$ cat src/rtl/enc164_req_encoder.sv
// enc164_req_encoder: sequential 16-to-4 request encoder.
//
// Captures 16 request lines into a sticky pending register and presents one
// pending request at a time as a 4-bit code with a valid/ack handshake. The
// presented request is cleared from the pending register when acknowledged.
//
// Ports:
//   clk      in   1   rising-edge clock
//   reset    in   1   synchronous, active-high reset
//   enable   in   1   when low, all state holds and req/ack are ignored
//   req      in  16   request lines, bit i requests code i
//   ack      in   1   consumer accepts the presented code (only while valid)
//   code     out  4   index of the presented request (registered)
//   valid    out  1   code is meaningful (registered)
//   pending  out 16   sticky pending register (registered)
//
// Optional feature macro: ENC_ROUND_ROBIN_EN
//   defined   -> rotating priority starting at a pointer advanced on each ack
//   undefined -> fixed priority, lowest set index wins
module enc164_req_encoder (
  input  logic        clk,
  input  logic        reset,
  input  logic        enable,
  input  logic [15:0] req,
  input  logic        ack,
  output logic [3:0]  code,
  output logic        valid,
  output logic [15:0] pending
);

  typedef enum logic {
    S_IDLE    = 1'b0,
    S_PRESENT = 1'b1
  } state_e;

  state_e      state_q, state_d;
  logic [15:0] pending_q, pending_d;
  logic [3:0]  code_q, code_d;

  logic [15:0] clr;
  logic [15:0] pend_nx;
  logic [3:0]  base;
  logic [3:0]  idx;
  logic [3:0]  sel;
  logic        found;
  logic        accept;

  assign accept = (state_q == S_PRESENT) && ack;

`ifdef ENC_ROUND_ROBIN_EN
  logic [3:0] ptr_q, ptr_d;

  // The pointer moves on the same edge as the ack, and the selection made on
  // that edge already uses the moved pointer, so a held request alternates.
  always_comb begin
    ptr_d = ptr_q;
    if (enable && accept) begin
      ptr_d = code_q + 4'd1;
    end
  end

  always_ff @(posedge clk) begin
    if (reset) begin
      ptr_q <= '0;
    end else begin
      ptr_q <= ptr_d;
    end
  end

  assign base = ptr_d;
`else
  assign base = '0;
`endif

  always_comb begin
    clr = '0;
    if (accept) begin
      clr[code_q] = 1'b1;
    end
    // A new request on the acked bit re-sets it.
    pend_nx = (pending_q & ~clr) | req;

    // Cyclic search from base; 4-bit index arithmetic wraps 15 -> 0.
    sel   = '0;
    found = 1'b0;
    idx   = '0;
    for (int unsigned k = 0; k < 16; k++) begin
      idx = base + k[3:0];
      if (!found && pend_nx[idx]) begin
        sel   = idx;
        found = 1'b1;
      end
    end

    pending_d = pending_q;
    code_d    = code_q;
    state_d   = state_q;
    if (enable) begin
      pending_d = pend_nx;
      if ((state_q == S_IDLE) || ack) begin
        if (pend_nx != '0) begin
          code_d  = sel;
          state_d = S_PRESENT;
        end else begin
          state_d = S_IDLE;
        end
      end
    end
  end

  always_ff @(posedge clk) begin
    if (reset) begin
      state_q   <= S_IDLE;
      pending_q <= '0;
      code_q    <= '0;
    end else begin
      state_q   <= state_d;
      pending_q <= pending_d;
      code_q    <= code_d;
    end
  end

  assign code    = code_q;
  assign valid   = (state_q == S_PRESENT);
  assign pending = pending_q;

endmodule

$ cat config.mk
export PLATFORM = asap7
export DESIGN_NAME = enc164_req_encoder
export DESIGN_NICKNAME = d
export VERILOG_FILES = /design/src/rtl/enc164_req_encoder.sv
export SDC_FILE = /design/constraint.sdc
export NUM_CORES = 1
export LEC_CHECK = 0
export BUFFER_PORTS_ARGS = -buffer_cell BUFx2_ASAP7_75t_R
export CAP_MARGIN = 0
export CORE_MARGIN = 1
export CORE_UTILIZATION = 55
export CORNER = TC
export DETAILED_ROUTE_END_ITERATION = 8
export GPL_TIMING_DRIVEN = 0
export PLACE_DENSITY = 0.79
export RECOVER_POWER = 50
export SETUP_SLACK_MARGIN = 10.0
export SKIP_CTS_REPAIR_TIMING = 1
export SYNTH_ARGS = -nofsm -noshare
export SYNTH_HDL_FRONTEND = slang
export SYNTH_SLANG_ARGS = --single-unit
$ cat constraint.sdc
# times in ps, capacitances in fF
create_clock -name clk -period 1120 [get_ports clk]
set_clock_uncertainty 5 [all_clocks]
set_input_delay 56 -clock clk [delete_from_list [all_inputs] [get_ports clk]]
set_output_delay 56 -clock clk [all_outputs]
set_load 0.5 [all_outputs]
## Yosys cells after proc, flatten, opt, wreduce, memory -nomap -nowiden

Cells that the tools add are included.

| operators by class | value |
|---|---|
| $lt $le $gt $ge | 2 |
| muxes and demuxes | 34 |
| reductions and logical operators | 36 |
| bitwise logic cells | 4 |

Operator list:

| operator | number |
|---|---|
| two-way mux 4 bit | 13 |
| two-way mux 1 bit | 18 |
| logical AND 1 bit | 17 |
| AND 16 bit | 1 |
| two-way mux 16 bit | 1 |
| NOT 16 bit | 1 |
| OR 16 bit | 1 |
| nonzero test 16 bit | 1 |
| logical NOT 1 bit | 15 |
| < comparator 4 x 5 -> 1 bit (second input constant) | 1 |
| demux 1 bit (select 4 bit) | 1 |
| >= comparator 4 x 1 -> 1 bit (second input constant) | 1 |
| AND reduction 3 bit | 1 |
| two-way mux 2 bit | 1 |
| AND reduction 2 bit | 1 |
| logical OR 1 bit | 1 |
| NOT 1 bit | 1 |

| word-level totals | value |
|---|---|
| word-level logic and storage cells | 79 |
| input port bits | 20 |
| output and inout port bits | 21 |
| register bits | 21 |

## Depth between registers and ports, before layout

Gate-level depths: netlist of the first run.

| logic depth | value |
|---|---|
| depth in word-level cells | 54 |
| mapped depth | 9 |
| depth with buffers taken out | 7 |

## Worst setup path after synthesis of the first run

Ideal clock, no wire load.

| timing | value |
|---|---|
| path kind | register to register |
| start | register code_q[2], in the netlist code[2] |
| end | register code_q[1], in the netlist code[1] |
| library setup time | 20.3 ps |
| cell stages (with the launch flop) | 9 |
| data required time | 1,094.7 ps |
| path slack | 755.5 ps |
| clock period less this slack | 364.5 ps |
| arrival time | 339.2 ps |
| buffers on the path | 1 |
| cell sequence | DFFHQNx1 BUFx6f OR2x2 OR5x1 AO221x1 OR5x1 OR4x1 NAND2x1 AO32x2 |

| between the ends | value |
|---|---|
| longest elaborated chain between the ends | 54 |
| elaborated cells between the ends (all ways) | 70 |
| those cells by class | order compare: 2; mux: 32; bitwise: 3; reduce/logical: 33 |

RTL lines:

| item | line | text |
|---|---|---|
| start: declaration | 38 | `logic [3:0] code_q, code_d;` |
| start signal: assignment | 119 | `code_q <= code_d;` |
| < comparator 4 x 5 -> 1 bit (not written as such) or >= comparator 4 x 1 -> 1 bit (tied branches) | 78 | `clr[code_q] = 1'b1;` |
| logical AND 1 bit (not written as such) | 78 |  |
| two-way mux 1 bit (not written as such) | 78 |  |
| demux 1 bit (select 4 bit) (*) | 78 |  |
| two-way mux 16 bit (*) | 77 | `if (accept) begin` |
| NOT 16 bit (*) | 81 | `pend_nx = (pending_q & ~clr) \| req;` |
| AND 16 bit (*) | 81 |  |
| OR 16 bit (*) | 81 |  |
| [38 not listed] | n/a |  |
| logical AND 1 bit | 89 | `if (!found && pend_nx[idx]) begin` |
| two-way mux 1 bit | 89 |  |
| logical NOT 1 bit | 89 |  |
| logical AND 1 bit | 89 |  |
| two-way mux 1 bit | 89 |  |
| logical NOT 1 bit | 89 |  |
| logical AND 1 bit | 89 |  |
| two-way mux 4 bit | 89 |  |

Every way passes the cells marked *; elsewhere a longest branch is shown, timed or not.
A chain may end at the register's enable or synchronous reset.

## Final worst setup path of the first run

Ends and elaborated chain as after synthesis.

==> results of run 1 <==
where the power goes:
group	switching (W)	total (W)	leakage (nW)	internal [W]
Clock	0.00000694	0.0000106	0.273	0.00000366
Combinational	0.00000896	0.0000167	15.3	0.00000775
Sequential	0.00000117	0.0000249	4.77	0.0000237
layout make-up:
class / count / area, um2 / share of cell area, %
Multi-Input combinational cell: 131 / 14.5 / 53.8
Sequential cell: 21 / 6.12 / 22.7
Timing Repair Buffer: 39 / 2.84 / 10.5
Tap cell: 46 / 1.34 / 4.97
Inverter: 25 / 1.11 / 4.11
Buffer: 10 / 0.744 / 2.76
Clock buffer: 4 / 0.292 / 1.08
cell usage in the layout (no fill, tap or decap), types with 2 or more instances in the layout:
| cell type | instances |
|---|---|
| AND2x2 | 4 |
| AND3x1 | 4 |
| AND4x1 | 6 |
| AO21x1 | 12 |
| AO221x1 | 4 |
| AOI211x1 | 3 |
| AOI21x1 | 5 |
| AOI221x1 | 2 |
| BUFx2 | 52 |
| DFFHQNx1 | 21 |
| INVx1 | 24 |
| NAND2x1 | 19 |
| NOR3x1 | 2 |
| OA211x2 | 17 |
| OA21x2 | 4 |
| OA22x2 | 6 |
| OAI21x1 | 2 |
| OAI22x1 | 6 |
| OR2x2 | 7 |
| OR3x1 | 8 |
| OR4x1 | 8 |
| OR5x1 | 7 |
cell families after synthesis:
family / count (synthesis) / synth area share, %
AOI/OAI and AO/OA: 65 / 36.2
buffers and inverters: 35 / 8.59
DFF: 21 / 27.1
and+or+nand+nor: 66 / 28.1
state kept, by name, summed over array words and instances, names as in the netlist:
name / count
pending: 16
valid: 1
code: 4
metal layers:
metal  wire length (um)  share of wire, %
M2                  182                34
M3                  258                49
M4                   57                11
M5                   30               5.7
M6                    0                 0
M7                    0                 0
worst max-delay path, delay by kind of cell (launching register included):
kind	cells	cell delay (ps)
and+or+nand+nor	5	216
buffers and inverters	1	32
DFF	1	53
AOI/OAI and AO/OA	2	69
metrics by stage:
step / instances / hold WS, ps / setup slack (ps)
global placement: 272 / 69.4 / 726
global route: 276 / 9.71 / 723
finish: 276 / 11.6 / 734
CTS: 276 / 11.6 / 740
detailed placement: 272 / 70.6 / 725
floorplan: 187 / 45.7 / 755
worst paths after layout:
path / to / slack, ps / cells past startpoint
worst max-delay path: code[1] / 734 / 8
worst min-delay path: valid / 12 / 2
worst max register to register: code[1] / 734 / 8
worst min register to register: pending[12] / 72 / 2
==> impl_metrics.csv, run 1 <==
group,metric,value,unit
power_and_ir_drop,powerDensity,1940,mW/mm2
grt,grt.m2_usage,20.4,%
floorplanning,dieArea,70.7,um2
worst_hold_path,hold_path_class,"in2reg",
clock_network,cts_tree,"built",
timing,fin_setup_tns,0,ps
cells_and_area,area_delta_synth_final,19.4,%
timing,rsz0062_at_grt,"no",
drt,wl_per_cell,1.92,um
grt,m3_usage,19.7,%
floorplanning,fp.dieH,8.41,um
clock_network,clock_latency,48,ps
grt,grt_overflow_total,0,
clock_network,clk_path_buf_depth,2,
clock_network,htree_levels,1,
timing,relSlewSlack,73.7,%
grt,grt_first_pass_wirelength,845,um
floorplanning,initial_utilization,57.1,%
worst_setup_path,r2r-start,"code[2]",
cells_and_area,n_fill_cell,220,
synth,syn_inst,187,
clock_network,path_clk_slew,37,ps
worst_setup_path,startpoint_type,"flip-flop",
drt,drc,0,
worst_setup_path,cp_max_fo,8,
power_and_ir_drop,vdd_ir_drop_max,765,uV
drt,vias,2042,
grt,grt_pass1_vias,1917,
synth,netlist_top_cells_area,"DFFHQNx1 (27%), OA211x2 (8.8%), NAND2x1 (7.4%)",
timing,setup_violations,0,
synth,synthTopCellsByCount,"INVx1 (23), DFFHQNx1 (21), NAND2x1 (19)",
drt,drt_pass1_iterations,3,
cells_and_area,fin_nets,251,
floorplanning,rows,23,
synth,synth_top_area_share,27.1,%
worst_setup_path,cpMaxStageDelayCell,"OR5x1",
grt,grt_usage,9.58,%
place,dp_hpwl,422,um
worst_setup_path,slowest_delay,60,ps
worst_setup_path,end_kind,"flip-flop",
power_and_ir_drop,power,0.0000522,W
timing,period_share,34.5,%
cells_and_area,final_core_util,68.2,%
place,io_buffers,39,
synth,yosysTopAreaCell,"DFFHQNx1",
synth,synth_top_flop_cell,"DFFHQNx1",
worst_setup_path,worst-setup-path-type,"reg2reg",
timing,final_hold_viol_count,0,
grt,grt_max_degree,12,
clock_network,cts.sinks,21,
grt,grt.busiest_layer,"M2",
grt,grt_util_m4,2.64,%
place,place.gp.congestion,0.499,
worst_setup_path,cp_data_arrival_time,419,ps
drt,postRouteWirelength,529,um
floorplanning,core-area,39.6,um2
synth,syn_nets,207,
cells_and_area,drive_above_1_share,40.9,%
floorplanning,pin_count,41,
power_and_ir_drop,power.leakage,20.3,nW
timing,maxSlewViolCount,0,
status,outcome,"complete, no violations",
synth,synth-seq-cells,21,
synth,yosysWarnings,1,
synth,synth.most_common_cell,"INVx1",
timing,fmax,2.59,GHz
worst_setup_path,worst_path_most_repeated_cell,"OR5x1",
place,dpl_cell_area,26.8,um2
clock_network,cts-buffers-inserted,3,
cells_and_area,finalInstanceArea,27.0,um2
run,max_cap_viol_count,0,
synth,synthesis.area,22.6,um2
worst_setup_path,critPathRequiredTime,1153,ps
synth,yosysUniqueCellTypes,30,
synth,avgSynthCellArea,0.121,um2
timing,worst_pin_slew,84.0,ps
drt,viasPerCell,7.40,
floorplanning,die_x,8.41,um
worst_hold_path,min_from,"reset",
synth,yosysSeqAreaShare,27.1,%
worst_setup_path,startpoint,"code[2]",
synth,async_flop_share,0,%
drt,drt_first_iter_violations,39,
worst_setup_path,crit_chain,"BUFx2 > OR2x2 > OR5x1 > AO221x1 > OR5x1 > OR4x1 > NAND2x1 > AO32x2",
clock_network,clockRootBuffer,"BUFx2",
timing,period_needed,386,ps
cells_and_area,diodes,0,
drt,postRouteAntennaNets,0,
Power figures use the tool's default switching activity.
==> run 2, diff against run 1 <==
--- a/config.mk
+++ b/config.mk
@@ -8,11 +8,11 @@
 export BUFFER_PORTS_ARGS = -buffer_cell BUFx2_ASAP7_75t_R
 export CAP_MARGIN = 0
 export CORE_MARGIN = 1
-export CORE_UTILIZATION = 55
+export CORE_UTILIZATION = 49
 export CORNER = TC
 export DETAILED_ROUTE_END_ITERATION = 8
 export GPL_TIMING_DRIVEN = 0
-export PLACE_DENSITY = 0.79
+export PLACE_DENSITY = 0.74
 export RECOVER_POWER = 50
 export SETUP_SLACK_MARGIN = 10.0
 export SKIP_CTS_REPAIR_TIMING = 1
==> constraint.sdc (replaced) <==
# times in ps, capacitances in fF
create_clock -name clk -period 320 [get_ports clk]
set_clock_uncertainty 5 [all_clocks]
set_input_delay 16 -clock clk [delete_from_list [all_inputs] [get_ports clk]]
set_output_delay 16 -clock clk [all_outputs]
set_load 0.5 [all_outputs]
==> impl_metrics.csv, run 2 (synthesized netlist as in run 1, its figures left out) <==
group,metric,value,unit
worst_setup_path,critPathRequiredTime,357,ps
floorplanning,core-area,43.7,um2
drt,vias,2128,
floorplanning,pin_count,41,
drt,postRouteAntennaNets,0,
grt,grt_usage,8.52,%
cells_and_area,instances_no_fill,293,
timing,worst_pin_slew,84.5,ps
status,violations,"setup timing",
drt,postRouteWirelength,544,um
power_and_ir_drop,pwr-share-comb,31.4,%
grt,grt_max_degree,13,
power_and_ir_drop,powerDensity,6870,mW/mm2
timing,period_share,111,%
status,outcome,"finished, violations left",
timing,maxSlewViolCount,0,
place,io_buffers,39,
clock_network,clock_latency,49,ps
timing,rsz0062_at_grt,"yes",
floorplanning,initial_utilization,51.6,%
timing,worst_slack,-34.0,ps
cells_and_area,regArea,6.12,um2
cells_and_area,area_delta_synth_final,27.1,%
cells_and_area,multi_input_area,14.6,um2
timing,period_needed,354,ps
drt,drt_first_iter_violations,59,
drt,drt_pass1_iterations,2,
drt,drc,0,
clock_network,cts-buffers-inserted,3,
cells_and_area,final_core_util,65.6,%
worst_setup_path,cp_max_fo,4,
drt,wl_per_cell,1.86,um
clock_network,path_clk_slew,40,ps
grt,grt_pass1_vias,1857,
power_and_ir_drop,vdd_ir_drop_max,1590,uV
place,dp_hpwl,409,um
cells_and_area,diodes,0,
clock_network,cts_tree,"built",
place,place.gp.congestion,0.503,
grt,grt_overflow_total,0,
cells_and_area,final_common_cell,"BUFx2",
cells_and_area,fin_nets,266,
timing,setup_violations,5,
grt,grt.busiest_layer,"M2",
power_and_ir_drop,power.leakage,23.7,nW
power_and_ir_drop,swShare,31.4,%
worst_hold_path,hold_path_class,"in2reg",
cells_and_area,largest_reg_flops,16,
grt,m3_usage,16.8,%
grt,grt.m2_usage,18.8,%
power_and_ir_drop,pwr-share-seq,43.9,%
grt,grt_first_pass_wirelength,831,um
worst_setup_path,end_kind,"flip-flop",
grt,grt_util_m4,2.57,%
power_and_ir_drop,power.clock.fraction,24.7,%
timing,fmax,2.82,GHz
clock_network,clk_path_buf_depth,2,
clock_network,cts.sinks,21,
cells_and_area,drive_above_1_share,44.9,%
place,placed_cells,274,
cells_and_area,n_fill_cell,273,
drt,viasPerCell,7.26,
run,max_cap_viol_count,0,
clock_network,htree_levels,1,
floorplanning,fp.dieH,8.79,um
floorplanning,dieArea,77.2,um2
worst_setup_path,cp_data_arrival_time,391,ps
worst_setup_path,startpoint_type,"flip-flop",
cells_and_area,layout_common_cells,"BUFx2 (54), INVx1 (23), DFFHQNx1 (21)",
timing,final_hold_viol_count,0,
floorplanning,rows,24,
power_and_ir_drop,p_int,0.000135,W
timing,relSlewSlack,73.6,%
floorplanning,die_x,8.79,um
power_and_ir_drop,power_switching,0.0000620,W
place,dpl_worst_slack,-48.3,ps
worst_setup_path,worst-setup-path-type,"reg2reg",
timing,fin_setup_tns,-133,ps
clock_network,clockRootBuffer,"BUFx2",
==> run 2: critical path: stages, from the launching register on <==
cell      delay (ps)
DFFHQNx1          60
BUFx6f            23
OR2x6             26
OR5x1             56
AO221x1           38
OR5x1             40
OR4x1             50
NAND2x1           18
AO32x2            29
==> run 2: area by class of cell <==
cell class | instances | area share, %
buffer | 10 | 3.10
clock buffer | 4 | 1.47
inverter | 25 | 3.91
multi-input combinational | 131 | 50.9
sequential | 21 | 21.3
tap | 48 | 4.88
timing repair buffer | 54 | 14.4
==> run 2: power groups by stage <==
stage | Combinational (W) | Clock (W) | Sequential, W
after floorplan | 0.0000417 | 0 | 0.0000898
after global placement | 0.0000580 | 0 | 0.0000902
after detailed placement | 0.0000581 | 0 | 0.0000903
after CTS | 0.0000585 | 0.0000491 | 0.0000869
after global routing | 0.0000648 | 0.0000511 | 0.0000871
final | 0.0000619 | 0.0000487 | 0.0000867
==> run 2: stage by stage <==
stage / hold slack (ps) / total power [W] / area (um2)
after floorplan: 5.71 / 0.000131 / 22.6
after global placement: 29.6 / 0.000148 / 26.8
after detailed placement: 29.9 / 0.000148 / 26.8
after CTS: -31.0 / 0.000194 / 27.3
after global routing: 3.94 / 0.000203 / 28.7
final: 4.18 / 0.000197 / 28.7
==> run 2: worst paths after layout <==
path	startpoint	endpoint	slack [ps]	depth (start not counted)
worst min-delay path	ack	valid	4	4
worst max-delay path	code[2]	code[1]	-34	8
worst max register to register	code[2]	code[1]	-34	8
worst min register to register	pending[12]	pending[12]	72	2
==> run 2: per-layer routing <==
metal / wire length, um / vias to the layer above / share of wire (%)
M7: 0 / - / 0
M6: 0 / 0 / 0
M5: 23 / 0 / 4.2
M4: 74 / 26 / 14
M3: 253 / 156 / 47
M2: 192 / 1125 / 35
M1: - / 821 / -
==> run 3, diff against run 2 <==
--- a/config.mk
+++ b/config.mk
@@ -8,11 +8,12 @@
 export BUFFER_PORTS_ARGS = -buffer_cell BUFx2_ASAP7_75t_R
 export CAP_MARGIN = 0
 export CORE_MARGIN = 1
-export CORE_UTILIZATION = 49
+export CORE_UTILIZATION = 51
 export CORNER = TC
+export CTS_BUF_LIST = BUFx8_ASAP7_75t_R
 export DETAILED_ROUTE_END_ITERATION = 8
 export GPL_TIMING_DRIVEN = 0
-export PLACE_DENSITY = 0.74
+export PLACE_DENSITY = 0.8
 export RECOVER_POWER = 50
 export SETUP_SLACK_MARGIN = 10.0
 export SKIP_CTS_REPAIR_TIMING = 1
==> impl_metrics.csv, run 3 (synthesized netlist as in run 1, its figures left out) <==
group,metric,value,unit
status,outcome,"finished, violations left",
status,violations,"setup timing",
cells_and_area,drive_above_1_share,42.6,%
drt,drt_first_iter_violations,48,
drt,vias,2049,
worst_setup_path,startpoint,"code[2]",
floorplanning,fp.dieH,8.65,um
cells_and_area,area_delta_synth_final,24.5,%
worst_setup_path,reg2reg_slack,-39,ps
timing,fmax,2.78,GHz
worst_setup_path,cp_max_fo,5,
worst_setup_path,end_kind,"flip-flop",
cells_and_area,finalInstanceArea,28.1,um2
worst_setup_path,crit_chain,"BUFx6f > OR2x2 > OR5x1 > AO221x1 > OR5x1 > OR4x1 > NAND2x1 > AO32x2",
worst_hold_path,hold_depth,3,
worst_setup_path,cpMaxStageDelayCell,"OR5x1",
clock_network,htree_levels,1,
drt,postRouteAntennaNets,0,
worst_setup_path,r2r-end,"code[1]",
timing,rsz0062_at_grt,"yes",
floorplanning,initial_utilization,52.9,%
worst_setup_path,worst_path_most_repeated_cell,"OR5x1",
cells_and_area,diodes,0,
cells_and_area,final_common_cell,"BUFx2",
worst_setup_path,r2r-start,"code[2]",
timing,worst_slack,-39.3,ps
timing,whs,0.713,ps
worst_setup_path,cp.buffers_inverters,1,
worst_setup_path,slowest_delay,56,ps
grt,grt_first_pass_wirelength,832,um
cells_and_area,regArea,6.12,um2
floorplanning,core-area,42.7,um2
timing,final_hold_viol_count,0,
run,max_cap_viol_count,0,
timing,relSlewSlack,74.5,%
cells_and_area,layout_common_cells,"BUFx2 (47), INVx1 (24), DFFHQNx1 (21)",
cells_and_area,n_fill_cell,231,
grt,grt_overflow_total,0,
worst_setup_path,startpoint_type,"flip-flop",
grt,grt.m2_usage,18.7,%
clock_network,clk_path_buf_depth,2,
worst_setup_path,crit_family,"simple AND/OR/NAND/NOR gates",
timing,worst_pin_slew,81.5,ps
clock_network,cts.sinks,21,
drt,drc,0,
drt,drt_pass1_iterations,4,
worst_setup_path,cp_data_arrival_time,388,ps
floorplanning,rows,24,
drt,postRouteWirelength,529,um
power_and_ir_drop,power.leakage,22.6,nW
cells_and_area,multi_input_area,14.5,um2
grt,m3_usage,16.9,%
clock_network,cts-buffers-inserted,3,
timing,period_needed,359,ps
grt,grt_usage,8.62,%
drt,wl_per_cell,1.86,um
grt,grt_max_degree,12,
place,io_buffers,39,
cells_and_area,largest_reg_flops,16,
worst_setup_path,critPathRequiredTime,349,ps
floorplanning,dieArea,74.9,um2
drt,viasPerCell,7.19,
timing,period_share,112,%
power_and_ir_drop,powerDensity,7320,mW/mm2
worst_setup_path,rr_worst_depth,8,
grt,grt_util_m4,2.61,%
clock_network,clock_latency,45,ps
worst_setup_path,cp.depth,8,
worst_setup_path,crit_end,"code[1]",
clock_network,cts_tree,"built",
power_and_ir_drop,vdd_ir_drop_max,2180,uV
floorplanning,pin_count,41,
place,place.gp.congestion,0.499,
floorplanning,die_x,8.65,um
place,dpl_cell_area,26.8,um2
worst_hold_path,min_from,"reset",
worst_setup_path,worst-setup-path-type,"reg2reg",
grt,grt_pass1_vias,1877,
grt,grt.busiest_layer,"M2",
cells_and_area,final_core_util,65.9,%
place,dp_hpwl,416,um
clock_network,path_clk_slew,16,ps
worst_hold_path,hold_path_class,"in2reg",
timing,maxSlewViolCount,0,
cells_and_area,fin_nets,258,
timing,setup_violations,5,
clock_network,clockRootBuffer,"BUFx8",
[run 3: report_power, final]
group	switching (W)	internal [W]	total (W)	leakage, nW
Combinational	0.0000315	0.0000284	0.0000599	17.1
Clock	0.0000254	0.0000326	0.0000580	0.742
Sequential	0.00000413	0.0000838	0.0000880	4.77
Total	0.0000610	0.000145	0.000206	22.6
[run 3: how the worst min path moves through the flow]
| stage | end | slack (ps) |
|---|---|---|
| final | code[0] | 0.7 |
| after floorplan | valid | 6 |
| after detailed placement | valid | 30 |
| after CTS | valid | -20 |
| after global placement | valid | 29 |
| after global routing | code[0] | 0.8 |
[run 3: through the flow]
stage / power [W] / setup WS (ps) / cells / TNS, ps
after floorplan: 0.000131 / -33.4 / 187 / -51.9
after global placement: 0.000148 / -50.3 / 274 / -130
after detailed placement: 0.000149 / -51.2 / 274 / -137
after CTS: 0.000205 / -46.8 / 278 / -140
after global routing: 0.000212 / -45.6 / 285 / -170
final: 0.000206 / -39.3 / 285 / -140
[run 3: tightest hold or removal path: cells and delay by family]
kind,cells,cell delay (ps)
AO/OA/AOI/OAI,1,13
buffers and inverters,2,33
[run 3: final cells by class]
class | count | share of cell area (%)
Tap cell | 48 | 4.98
Clock buffer | 3 | 1.87
Timing Repair Buffer | 46 | 12.2
Inverter | 25 | 3.99
Clock inverter | 1 | 0.156
Sequential cell | 21 | 21.8
Multi-Input combinational cell | 131 | 51.6
Buffer | 10 | 3.42
[run 3: routing by layer]
layer / vias to the layer above / routed length, um
M7: - / 0
M6: 0 / 0
M5: 0 / 29
M4: 30 / 62
M3: 141 / 249
M2: 1073 / 188
M1: 805 / -
